==> config.mk <==
export PLATFORM = ihp-sg13g2
export DESIGN_NAME = uart_tx_arbiter
export DESIGN_NICKNAME = d
export VERILOG_FILES = /design/src/rtl/uart_pkg.sv /design/src/rtl/uart_tx_arbiter_rr_pick.sv /design/src/rtl/uart_tx_arbiter.sv
export SDC_FILE = /design/constraint.sdc
export NUM_CORES = 1
export LEC_CHECK = 0
export BUFFER_PORTS_ARGS = -buffer_cell sg13g2_buf_2
export CORE_MARGIN = 20
export CORE_UTILIZATION = 48
export DETAILED_ROUTE_END_ITERATION = 10
export PLACE_DENSITY = 0.81
export SLEW_MARGIN = 0
export SYNTH_ARGS = -nofsm -noshare
export SYNTH_HDL_FRONTEND = slang
export SYNTH_SLANG_ARGS = --single-unit
==> constraint.sdc <==
create_clock -name clk -period 1.56 [get_ports clk]
set_clock_uncertainty 0.15 [all_clocks]
set_input_delay 0.078 -clock clk [delete_from_list [all_inputs] [get_ports clk]]
set_output_delay 0.078 -clock clk [all_outputs]
set_load 0.005 [all_outputs]
==> src/rtl/uart_pkg.sv <==
// uart_pkg: shared UART definitions used by the transmit arbiter,
// the transmitter and the receiver (byte width, baud timing, arbiter states).
package uart_pkg;

  localparam int UART_BYTE_W  = 8;

  // Baud timing shared by the transmitter and receiver.
  localparam int CLK_FREQ_HZ  = 50_000_000;
  localparam int BAUD_RATE    = 115_200;
  localparam int CLKS_PER_BIT = CLK_FREQ_HZ / BAUD_RATE;

  // Transfer sequencing states of the transmit arbiter.
  typedef enum logic [1:0] {
    IDLE      = 2'd0,
    LAUNCH    = 2'd1,
    WAIT_BUSY = 2'd2,
    WAIT_DONE = 2'd3
  } arb_state_t;

endpackage

==> src/rtl/uart_tx_arbiter_rr_pick.sv <==
// rr_pick: combinational round-robin selector. Scans the eligible requests
// starting just above last_grant, wrapping modulo NUM_REQ, and reports the
// first hit. lock_mask removes requesters from consideration.
module rr_pick #(
  parameter int NUM_REQ = 4,
  parameter int REQ_W   = 2
) (
  input  logic [NUM_REQ-1:0] req,
  input  logic [REQ_W-1:0]   last_grant,
  input  logic [NUM_REQ-1:0] lock_mask,
  output logic               any_req,
  output logic [REQ_W-1:0]   winner
);

  logic [NUM_REQ-1:0] eligible;

  genvar gi;
  generate
    for (gi = 0; gi < NUM_REQ; gi++) begin : g_elig
      assign eligible[gi] = req[gi] & lock_mask[gi];
    end
  endgenerate

  // First eligible requester after last_grant, wrapping around.
  always_comb begin
    logic [REQ_W-1:0] idx_w;
    any_req = 1'b0;
    winner  = '0;
    idx_w   = '0;
    for (int k = 1; k <= NUM_REQ; k++) begin
      idx_w = REQ_W'((int'(last_grant) + k) % NUM_REQ);
      if (!any_req && eligible[idx_w]) begin
        any_req = 1'b1;
        winner  = idx_w;
      end
    end
  end

endmodule

==> src/rtl/uart_tx_arbiter.sv <==
// uart_tx_arbiter: shares one 8N1 transmitter between NUM_REQ byte producers.
// Each byte is a full launch / wait-busy / wait-done sequence; arbitration is
// round-robin per byte. Optional packet lock: define UART_TX_ARB_PKT_LOCK_EN to
// keep the grant on one requester until it delivers a byte with req_last=1.
module uart_tx_arbiter
  import uart_pkg::*;
#(
  parameter int NUM_REQ = 4,
  parameter int REQ_W   = 2
) (
  input  logic                       clk,
  input  logic                       rst_n,
  input  logic [NUM_REQ-1:0]         req_valid,
  input  logic [UART_BYTE_W*NUM_REQ-1:0] req_data,
  input  logic [NUM_REQ-1:0]         req_last,
  output logic [NUM_REQ-1:0]         req_ready,
  output logic                       tx_start,
  output logic [UART_BYTE_W-1:0]     tx_data,
  input  logic                       tx_busy,
  output logic [REQ_W-1:0]           grant_id,
  output logic                       active
);

  arb_state_t               state_reg;
  logic [REQ_W-1:0]         last_grant_reg;
  logic [NUM_REQ-1:0]       req_ready_reg;
  logic                     tx_start_reg;
  logic [UART_BYTE_W-1:0]   tx_data_reg;
  logic [REQ_W-1:0]         grant_id_reg;
  logic                     active_reg;

  logic [NUM_REQ-1:0]       lock_mask;
  logic                     any_req;
  logic [REQ_W-1:0]         winner;

`ifdef UART_TX_ARB_PKT_LOCK_EN
  logic                     lock_reg;
  // While a packet is open only its owner may win arbitration.
  assign lock_mask = lock_reg ? (NUM_REQ'(1) << grant_id_reg) : '1;
`else
  logic                     unused_last;
  assign lock_mask   = '1;
  assign unused_last = ^req_last;
`endif

  rr_pick #(
    .NUM_REQ (NUM_REQ),
    .REQ_W   (REQ_W)
  ) u_rr_pick (
    .req        (req_valid),
    .last_grant (last_grant_reg),
    .lock_mask  (lock_mask),
    .any_req    (any_req),
    .winner     (winner)
  );

  // Transfer sequencer with registered outputs; start/ready pulse in LAUNCH.
  always_ff @(posedge clk or negedge rst_n) begin
    if (!rst_n) begin
      state_reg      <= IDLE;
      last_grant_reg <= REQ_W'(NUM_REQ - 1);
      req_ready_reg  <= '0;
      tx_start_reg   <= 1'b0;
      tx_data_reg    <= '0;
      grant_id_reg   <= '0;
      active_reg     <= 1'b0;
`ifdef UART_TX_ARB_PKT_LOCK_EN
      lock_reg       <= 1'b0;
`endif
    end else begin
      tx_start_reg  <= 1'b0;
      req_ready_reg <= '0;
      case (state_reg)
        IDLE: begin
          // A still-busy transmitter (e.g. after a reset) blocks the launch.
          if (any_req && !tx_busy) begin
            tx_data_reg    <= req_data[int'(winner)*UART_BYTE_W +: UART_BYTE_W];
            grant_id_reg   <= winner;
            last_grant_reg <= winner;
            tx_start_reg   <= 1'b1;
            req_ready_reg  <= NUM_REQ'(1) << winner;
            active_reg     <= 1'b1;
            state_reg      <= LAUNCH;
          end
        end
        LAUNCH: begin
`ifdef UART_TX_ARB_PKT_LOCK_EN
          // The accepted byte decides whether the packet stays open.
          lock_reg  <= ~req_last[grant_id_reg];
`endif
          state_reg <= WAIT_BUSY;
        end
        WAIT_BUSY: begin
          if (tx_busy) begin
            state_reg <= WAIT_DONE;
          end
        end
        WAIT_DONE: begin
          if (!tx_busy) begin
            active_reg <= 1'b0;
            state_reg  <= IDLE;
          end
        end
        default: state_reg <= IDLE;
      endcase
    end
  end

  assign req_ready = req_ready_reg;
  assign tx_start  = tx_start_reg;
  assign tx_data   = tx_data_reg;
  assign grant_id  = grant_id_reg;
  assign active    = active_reg;

endmodule

==> results of run 1 <==
[per-stage QoR]
| stage | util | setup WS (ns) | hold WS (ns) |
|---|---|---|---|
| 5_1_grt | 0.705 | 0.0682 | 0.00395 |
| 4_1_cts | 0.701 | 0.0360 | 0.000625 |
| 3_5_place_dp | 0.644 | 0.0738 | 0.148 |
| 6_report | 0.705 | 0.166 | 0.00277 |
| 3_3_place_gp | 0.644 | 0.164 | 0.141 |
| 2_1_floorplan | - | 0.363 | 0.0250 |
[repair_timing]
action | CTS | global route
hold buffers | 11 | 0
endpoints found under the hold margin | 12 | 0
setup buffers | 0 | 2
setup endpoints to repair | 0 | 8
[placed cells by master, fill, tap and decap left out, types with 4 or more instances in the layout]
cell and n:
nor2_1 11, o21ai_1 5, buf_1 7, mux2_1 13, buf_2 60, inv_1 35, a221oi_1 10, dlygate4sd3_1 11
mux2_2 4, dfrbpq_1 20
[power by group]
| part | internal, W | switching, W |
|---|---|---|
| combinational | 0.000382 | 0.000268 |
| clock | 0.0000637 | 0.000101 |
| sequential | 0.000947 | 0.0000701 |
[cell families after synthesis]
group / count (synthesis) / synth area share
AOI/OAI and AO/OA: 20 / 0.116
buffers and inverters: 42 / 0.152
DFF: 20 / 0.468
muxes: 17 / 0.151
and+or+nand+nor: 26 / 0.113
[layer usage]
layer | vias to the layer above | part of all wire | global-route usage
Metal5 | - | 0 | 0
Metal4 | 0 | 0.011 | 0
Metal3 | 14 | 0.39 | 0.0885
Metal2 | 480 | 0.60 | 0.178
Metal1 | 568 | - | -
[final timing paths]
path / from / end / slack [ns]
max reg2reg: last_grant_reg[0] / tx_data[5] / 0.20
max in group asynchronous: rst_n / tx_data[3] / 0.64
max: tx_busy / tx_data[3] / 0.17
min: req_data[8] / tx_data[0] / 0.003
min reg2reg: tx_data[7] / tx_data[7] / 0.17
min in group asynchronous: rst_n / grant_id[1] / 0.33
[worst max-delay path, stage by stage]
cell and delay (ns):
dlygate4sd3_1 0.36, buf_2 0.09, nor3_2 0.12, nand2_2 0.16, inv_2 0.08, and2_2 0.17, buf_1 0.15, a221oi_1 0.10
[layout make-up]
| type | instances | share of cell area |
|---|---|---|
| Clock buffer | 5 | 0.0162 |
| Inverter | 37 | 0.0731 |
| Multi-Input combinational cell | 63 | 0.284 |
| Sequential cell | 20 | 0.350 |
| Timing Repair Buffer | 75 | 0.277 |
==> results.md, run 1 <==
Logic synthesis:
- The net count of the mapped netlist is ~170.
- Ranked by total cell area, the synthesized netlist is headed by dfrbpq_1 (47%), mux2_1 (11%), inv_1 (9.1%), a221oi_1 (6.9%), mux2_2 (3.8%).
- The post-synthesis register bit count is 20.
- The commonest register cell after synthesis is dfrbpq_1.
- After synthesis, the mean cell area works out to 16.8 sq um.
- The share of synthesized area in the top cell type comes to 0.468.
- The mapped netlist covers 2100 sq um.
- Ranked by instance count, the synthesized netlist is headed by inv_1 (35), dfrbpq_1 (20), mux2_1 (13).
- Synthesis handed over a netlist of 125 instances.
- Of the synthesized area, sequential elements account for 0.468.
- For this run, the number of Yosys warnings is 1.
- The netlist uses 24 different library cells.
- The cell taking the most area after synthesis is dfrbpq_1.
- Among all cell types in the netlist, the one instantiated most often is inv_1.

Route:
- After detailed routing, the average wire length per cell comes to roughly 25 um.
- Once detail routing completed, the nets flagged for antenna violations numbered 0.
- After detailed routing, the number of remaining DRC violations is 0.
- The first TritonRoute pass finished after 4 iterations.
- Summing over every cut layer, the via total after detailed routing is 1,062.
- The routed design has 4.91 mm of wire.
- The routed length on Metal3 is 1.92 mm.
- After detailed routing, the number of vias per cell comes to 5.31.
- The wire length the detailed router placed on Metal2 is 2.94 mm.
- Wire segments on Metal4 add up to approximately 52 um in the final route.
- The number of DRC markers after the initial detailed-route iteration is 63.

Clock tree:
- The clock passes through at most 2 buffers.
- Counting every sink on the clock net gives 20.
- The post-cts gate resize count is 0.
- The clock latency on the worst-skew pair is 0.19 ns.
- The H-tree was split into 2 levels.
- Buffers inserted during clock tree synthesis total 5.
- After clock tree synthesis, the clock-pin slew on the worst setup and hold paths is 0.06 ns.
- The clock root buffer is buf_2.
- The CTS tree is built.

Global routing:
- The global router's overall resource usage is 0.0637.
- The global-route wire length before repair is 7.52 mm.
- The via count of the first global-routing pass is between 1,000 and 1,500.
- For this run the aggregate overflow at the end of global routing stands at 0.
- The largest net degree at the start of global routing is 9.
- The initial antenna violation count came to 0.

Worst setup path:
- The data arrival time of the worst path is 1.30 ns.
- Along the worst path, the maximum fanout reaches 8.
- Data on the critical path is required at its endpoint by 1.47 ns.
- The category of the worst setup path capture point is a flop.
- The number of cells on the worst reg-to-reg path is 7.
- The launching element type of the critical path is an input port.
- The worst setup path is of the in -> reg kind.

Floorplanning:
- The count of pins on the block boundary is 59.
- The area of the die is 11,300 sq um.
- The region available for standard cell placement spans 3980 sq um.
- The x dimension of the die is between 100 and 150 um.
- The row count is 16.
- The chip height is 106 um.
- For this configuration, the core starts out at a cell density of 0.527.
- The flow inserted 0 tap cells.

Timing:
- The final critical-path required period is 1.39 ns.
- The max-fanout violation count is 0.
- The count of final max-slew check failures was 0.
- The share of the cycle needed by the critical path after routing is 0.893.
- The slew at the pin closest to its max-slew limit is around 0.23 ns.
- Setup repair after global routing left no endpoint under its margin.
- Setup total negative slack on the finished layout was measured at 0 ns.
- The count of final setup violators is 0.
- The count of endpoints failing hold in the final timing report came to 0.
- In this run the tightest slew margin relative to its limit is 0.908.
- The maximum clock frequency is 718 MHz.

Outcome:
- The run finished with clean final reports.

Layout:
- The final net count is 245.
- The number of filler cells placed in the layout is just under 200.
- The layout overhead on the synthesized area is 33.8%.
- The repair_antennas step left the layout with diodes totalling 0.
- The final non-filler cell total is 200.
- The flip-flop count of the largest register after layout is 8.
- In the final layout, flip-flops and latches occupy 980 sq um.
- Once layout is done, the placed cells without fillers occupy 2800 sq um.
- In the final layout, the multi-input gates occupy around 800 sq um.
- Of the cells placed in the final design, the portion with a size suffix greater than 1 is 0.370.

Placement:
- Routability-driven placement finished with a final weighted congestion of 0.568.
- In this run the cell area measured after placement is 2560 sq um.
- The instance count after placement with tap cells included is 182.
- Buffers placed on the I/O ports in this run total 54.
- The estimated wirelength of the detail-placed design is 3.87 mm.

Pwr:
- After layout, the design draws a total of 0.00183 W.
- VDD sags by at most ~0.0054 V.
- The cell leakage power is 94.1 nW.
- The total power divided by cell area is between 600 and 700 nW/um^2.

Hold path:
- The tightest min-delay check is of the in -> reg type.
- The hold-critical path depth is 4.

Flow run:
- The number of max-cap violations is 0.
No activity file was read; power rests on OpenSTA's default activity.
==> run 2: changes to the inputs <==
==> constraint.sdc (replaced) <==
create_clock -name clk -period 1.56 [get_ports clk]
set_clock_uncertainty 0.15 [all_clocks]
set_input_delay 0.156 -clock clk [delete_from_list [all_inputs] [get_ports clk]]
set_output_delay 0.156 -clock clk [all_outputs]
set_load 0.005 [all_outputs]
==> run 2 against run 1 <==
  * First-iteration DRC count is 43% lower
  * Critical path depth is 2 lower
  * Clock power barely moved
  * Core utilization is 5.5 points lower
  * Setup slack worse by 0.030 ns
  * Fmax fell by 2.1%
  * Sequential share of layout area is 2.9 points higher
  * Flip-flop and latch count unchanged
  * Sequential power hardly changed
  * Critical endpoint is now tx_data[7]
  * Highest routed layer unchanged
==> results.md, run 2 (synthesis gave the netlist of run 1 again) <==
Worst setup path:
- The worst setup path is captured at a flop.
- The launching element type of the critical path is a flop.
- The worst register-to-register path begins at last_grant_reg[0].
- The start point of the critical path is last_grant_reg[0].
- STA puts the critical path data arrival time at 1.32 ns.
- The worst endpoint required time is 1.46 ns.
- Along the worst path, the maximum fanout reaches 8.
- The critical path is of the reg -> reg type.

Layout:
- The diode insertion count for antenna repair is 0.
- The library cell used most frequently in the layout, excluding fill and tap cells, is buf_2.
- The final non-filler cell total is 188.
- The share of layout cells above drive strength 1 is 0.388.
- The total area of sequential cells is 980 sq um.
- The register with the most flip-flops in the layout has 8 of them.
- In the final design database the tool counted 233 nets.
- The number of filler cells placed in the layout is 206.
- In the final layout, the multi-input gates occupy 797 sq um.
- Relative to the synthesized area, the layout overhead comes to 23.4%.
- In the layout the commonest cells are buf_2 (61), inv_1 (35), dfrbpq_1 (20), mux2_1 (13), nor2_1 (11).
- Once layout is done, the placed cells without fillers occupy 2590 sq um.

Route:
- The routed wire length per instance is between 20 and 25 um.
- The count of nets left with antenna violations once routing finished came out at 0.
- Wires add up to between 4 and 5 mm.
- Dividing the detail-routed via count by the number of cells gives 5.45.
- For this run, design rule violations remaining after detail routing come to 0.
- The number of DRC markers after the initial detailed-route iteration is 36.
- The total vias in the final route is slightly above 1,000.
- For this run, the detailed router's first-pass iteration total came to 4.

Global routing:
- After global routing, the most crowded layer is Metal2.
- The Metal3 capacity usage during global routing is 0.0876.
- The global router's overall resource usage is 0.0580.
- The first global-routing pass estimated 6.99 mm of wire.
- The Metal4 global-route usage is 0.
- The initial antenna violation count came to 0.
- The global-route congestion overflow total is 0.
- The largest net degree at the start of global routing is 9.
- In the global route stage, Metal2 resource usage came out at 0.153.
- The via count of the first global-routing pass is about 1,100.

Timing:
- After routing, the total negative slack on setup checks comes to 0 ns.
- The worst path needs 1.42 ns of the cycle, external delays included.
- The count of final max-slew check failures was 0.
- Derived from the worst setup path, the maximum achievable clock frequency is approximately 700 MHz.
- Setup repair after global routing left no endpoint under its margin.
- Setup violations remaining at the end of the flow were counted as 0.
- The max-fanout violation count is 0.
- The count of endpoints failing hold in the final timing report was 0.
- The slew at the pin closest to its max-slew limit is between 0.2 and 0.3 ns.
- The share of the cycle needed by the critical path after routing is 0.913.
- The relative slew slack is 0.886.

Floorplanning:
- The floorplan step set the die width to 106 um.
- The count of pins on the block boundary is 59.
- In this run the standard cell core region covers 3980 sq um.
- During tapcell insertion the tool placed 0 well taps.
- The floorplan step set the die height to approximately 110 um.
- For this configuration, the core starts out at a cell density of 0.527.
- The area of the die is 11,300 sq um.
- The row count is 16.

Placement:
- Including well taps, the total number of placed cells is 183.
- The total placed instance area is about 2500 sq um.
- Port buffering added 54 buffers.
- The last weighted congestion value of the routability-driven placer is roughly 0.56.
- The estimated wirelength of the detail-placed design is 3.77 mm.

Clock tree:
- The H-tree generated during clock tree synthesis spans 2 levels.
- The worst-case clock buffer depth is 2.
- For the worst-skew pair, the clock arrives at the later sink with an insertion delay of 0.19 ns.
- The number of buffers created by CTS is 5.
- The CTS tree is built.
- After clock tree synthesis, the clock-pin slew on the worst setup and hold paths is 0.06 ns.
- The clock root buffer is buf_2.
- The clock sink count is 20.
- The post-CTS setup buffer count is 0.

Hold path:
- The type of the tightest min-delay check is in -> async.

Pwr:
- The worst-case IR drop observed on VDD is 0.00653 V.
- The total power divided by cell area is 683 nW/um^2.
- For this design the static power due to leakage is 103 nW.
- The overall power of the completed layout is 0.00176 W.

Flow run:
- The number of max-cap violations is 0.

Outcome:
- The flow ran to the end, and the final reports show no timing, DRC or antenna violations.
[run 2: cell types whose count changed in the layout (fill, tap and decap cells not counted), sizes merged]
| cell | before | now |
|---|---|---|
| dlygate4sd3 | 11 | 0 |
| buf | 69 | 68 |
[run 2: per-layer routing]
metal	wire, um	vias to the layer above
Metal1	-	544
Metal2	2560	470
Metal3	1980	10
Metal4	19	0
Metal5	0	-
[run 2: final cells by class]
cell class,count,share of cell area
Sequential cell,20,0.379
Multi-Input combinational cell,63,0.308
Timing Repair Buffer,63,0.216
Inverter,37,0.0793
Clock buffer,5,0.0175
[run 2: final timing paths]
kind,to,slack (ns),cells after the start
max,tx_data[7],0.14,6
min,grant_id[1],0.04,1
max reg2reg,tx_data[7],0.14,6
min reg2reg,state_reg[1],0.17,1
max in group asynchronous,req_ready[1],0.93,2
min in group clk,state_reg[0],0.04,2
[run 2: report_power, final]
group / switching [W] / internal [W]
clock network: 0.000102 / 0.0000637
registers: 0.0000727 / 0.000947
logic: 0.000252 / 0.000327
[run 2: repair_timing]
item,in CTS,in global routing
resized for setup,0,2
hold buffers,0,0
endpoints found under the setup margin,0,8
[run 2: critical path: stages, from the launching register on]
cell and delay, ns:
dfrbpq_1 0.22, and2_1 0.13, nor3_2 0.05, o21ai_1 0.20
buf_2 0.21, mux2_1 0.19, a221oi_1 0.14
[run 2: metrics by stage]
stage           util  worst slack (ns)  hold slack [ns]
3_5_place_dp   0.638            0.0440            0.148
3_3_place_gp   0.638            0.0968            0.140
5_1_grt        0.650            0.0103           0.0167
4_1_cts        0.649            0.0503           0.0339
2_1_floorplan      -             0.363            0.103
6_report       0.650             0.136           0.0361
==> run 3: changes to the inputs <==
- GPL_TIMING_DRIVEN: not set -> 0
==> run 3 against run 2 <==
  * Non-clock buffer count is 4 higher
  * Die area stayed put
  * Count of clock-buffer cells in the layout stayed put
  * Global-route usage is 0.31 points higher
  * Clock power hardly changed
  * Sequential share of layout area is 1.5 points lower
  * Fmax is 4.2% lower
  * Via count is 1.8% higher
  * Final cell count is 2.1% higher
  * Critical path type unchanged
  * Largest power group unchanged
  * Highest routed layer unchanged
==> results.md, run 3 (synthesis gave the netlist of run 1 again) <==
Timing:
- At the pin with the least slew margin, the transition time is 0.313 ns.
- The worst path in the final design needs a cycle of 1.49 ns, including I/O delays and setup.
- The share of the cycle needed by the critical path after routing is 0.953.
- The worst hold slack is between 0.03 and 0.04 ns.
- The max-fanout violation count is 0.
- In this run the tightest slew margin relative to its limit is 0.875.
- The count of final max-slew check failures was 0.
- Setup repair after global routing left no endpoint under its margin.
- The count of final setup violators is 0.
- The count of endpoints failing hold in the final timing report is 0.
- For this run, the top clock speed supported by timing is 673 MHz.

Clock tree:
- The number of buffers created by CTS is 5.
- The cell sitting at the root of the clock tree is a buf_2.
- The worst-case clock buffer depth is 2.
- The clock latency on the worst-skew pair is 0.18 ns.
- TritonCTS built the clock tree.
- The CTS H-tree depth is 2.
- Buffers added to address setup during post-CTS repair amount to 0.
- The register clock-pin slew on the reported worst setup and hold paths is 0.06 ns.
- The clock sink count is 20.

Layout:
- From synthesis to final layout, the design area changed by 28.5%.
- Summing all non-filler instances in the final layout gives an area of 2690 sq um.
- At the end of the flow, the number of nets in the layout was about 240.
- The most common cell after layout, fill and taps aside is buf_2.
- The area of the multi-input gates is approximately 800 sq um.
- The library cells used most frequently in the layout, excluding fill and tap cells, are buf_2 (61), inv_1 (35), dfrbpq_1 (20), mux2_1 (13), nor2_1 (11).
- The register with the most flip-flops in the layout has 8 of them.
- The filler cells instantiated in the layout total 197.
- The total area of sequential cells is 980 sq um.
- The share of layout cells above drive strength 1 is 0.401.
- 0 antenna diodes ended up in the layout.

Worst setup path:
- The worst reg-to-reg setup slack is 0.07 ns.
- STA classifies the critical path endpoint as a flop.
- The largest fanout on the critical path is 8.
- The worst setup path category is reg -> reg.
- In this run the critical register-to-register path is launched from last_grant_reg[0].
- Counting cells, the worst reg-to-reg path comes to 6.
- The endpoint identified for the worst register-to-register timing path is tx_data[6].
- Data on the critical path is required at its endpoint by 1.46 ns.
- STA puts the critical path data arrival time at approximately 1.4 ns.
- The launching element type of the critical path is a flop.

Placement:
- Routability-driven placement finished with a final weighted congestion of 0.570.
- The placed instances occupy a cell area of about 2600 sq um.
- The estimated wirelength of the detail-placed design is around 4.1 mm.
- In this run the tool buffered the top-level ports with 54 buffer cells.

Flow run:
- The number of max-cap violations is 0.

Outcome:
- The run finished with clean final reports.

Pwr:
- The analysis attributes to cell leakage a power of about 99 nW.
- IR analysis of the VDD net gives a maximum drop of between 0.003 and 0.004 V.
- Power spread over the standard cell area amounts to 694 nW/um^2.

Global routing:
- The largest net degree at the start of global routing is 9.
- The global-route congestion overflow total is 0.
- The global router's overall resource usage is 0.0611.
- The via count of the first global-routing pass was 1,039.
- The global-route wire length before repair is 7.20 mm.
- The initial antenna violation count came to 0.

Floorplanning:
- The starting density of the core is 0.527.
- 59 I/O pins were placed.
- The core region is 3980 sq um.
- The die is 106 um tall.
- The floorplan step defined a die boundary enclosing 11,300 sq um.
- Row generation in the floorplan step produced 16 rows.
- In this run the horizontal extent of the chip is 106 um.
- The design received a total of 0 well taps at floorplan.

Hold path:
- For hold timing, the worst endpoint is state_reg[0].
- Along the worst hold path, the cell count comes to 2.
- The start point of the worst min-delay path is tx_busy.
- The tightest min-delay check is of the in -> reg type.

Route:
- Wire segments on Metal4 add up to 123 um in the final route.
- For this run, design rule violations remaining after detail routing come to 0.
- The pre-antenna-repair detailed-routing pass consisted of 4 iterations.
- In the final routing, the length of wire on Metal2 measures 2.75 mm.
- Once detail routing completed, the nets flagged for antenna violations numbered 0.
- Dividing the detail-routed wire length by the instance count gives ~25 um.
- Detailed routing placed a total of 1.98 mm of wire on Metal3.
- Dividing the detail-routed via count by the number of cells gives 5.43.
- The final layout contains routed wiring with a total length of 4.86 mm.
- The total vias in the final route is around 1,000.
- The number of DRC markers after the initial detailed-route iteration is 60.
==> run 3: per-layer routing <==
metal / vias up / GRT usage / part of all wire
Metal5: - / 0 / 0
Metal4: 0 / 0 / 0.025
Metal2: 467 / 0.167 / 0.57
Metal3: 24 / 0.0879 / 0.41
Metal1: 551 / - / -
==> run 3: how the worst max path moves through the flow <==
stage	start	to	depth (start not counted)
6_report	last_grant_reg[0]	tx_data[6]	6
5_1_grt	last_grant_reg[0]	tx_data[6]	8
4_1_cts	last_grant_reg[0]	tx_data[6]	8
3_5_place_dp	req_valid[3]	tx_data[6]	9
3_3_place_gp	req_valid[3]	tx_data[4]	8
2_1_floorplan	last_grant_reg[0]	tx_data[2]	7
==> run 3: layout make-up <==
cell class	count	share of cell area
flip-flops and latches	20	0.364
multi-input cells	63	0.296
repair buffers	62	0.205
inverters	37	0.0761
plain buffers	5	0.0425
clock buffers	5	0.0168
==> run 3: power by group <==
part	switching [W]	total [W]	internal (W)
sequential	0.0000738	0.00102	0.000947
clock	0.000101	0.000165	0.0000637
combinational	0.000278	0.000682	0.000404
==> run 3: critical path: stages (launching register included) <==
cell	delay [ns]
dfrbpq_1	0.21
and2_1	0.10
a221oi_1	0.30
and2_2	0.21
buf_8	0.08
buf_1	0.16
a221oi_1	0.13
==> run 3: timing repair <==
item                                    CTS  global route
hold buffers                              0             0
endpoints found under the hold margin     0             0
gates resized for setup                   1             1
endpoints found under the setup margin    1             2
pin swaps                                 0             0
==> run 3: through the flow <==
stage	setup slack [ns]	util	std cells	setup TNS, ns	total power [W]
floorplan	0.363	-	125	0	0.00145
global placement	0.240	0.650	179	0	0.00167
detailed placement	-0.0400	0.665	187	-0.102	0.00171
CTS	0.0298	0.677	192	0	0.00188
global route	0.00180	0.677	192	0	0.00196
finish	0.0735	0.677	192	0	0.00187
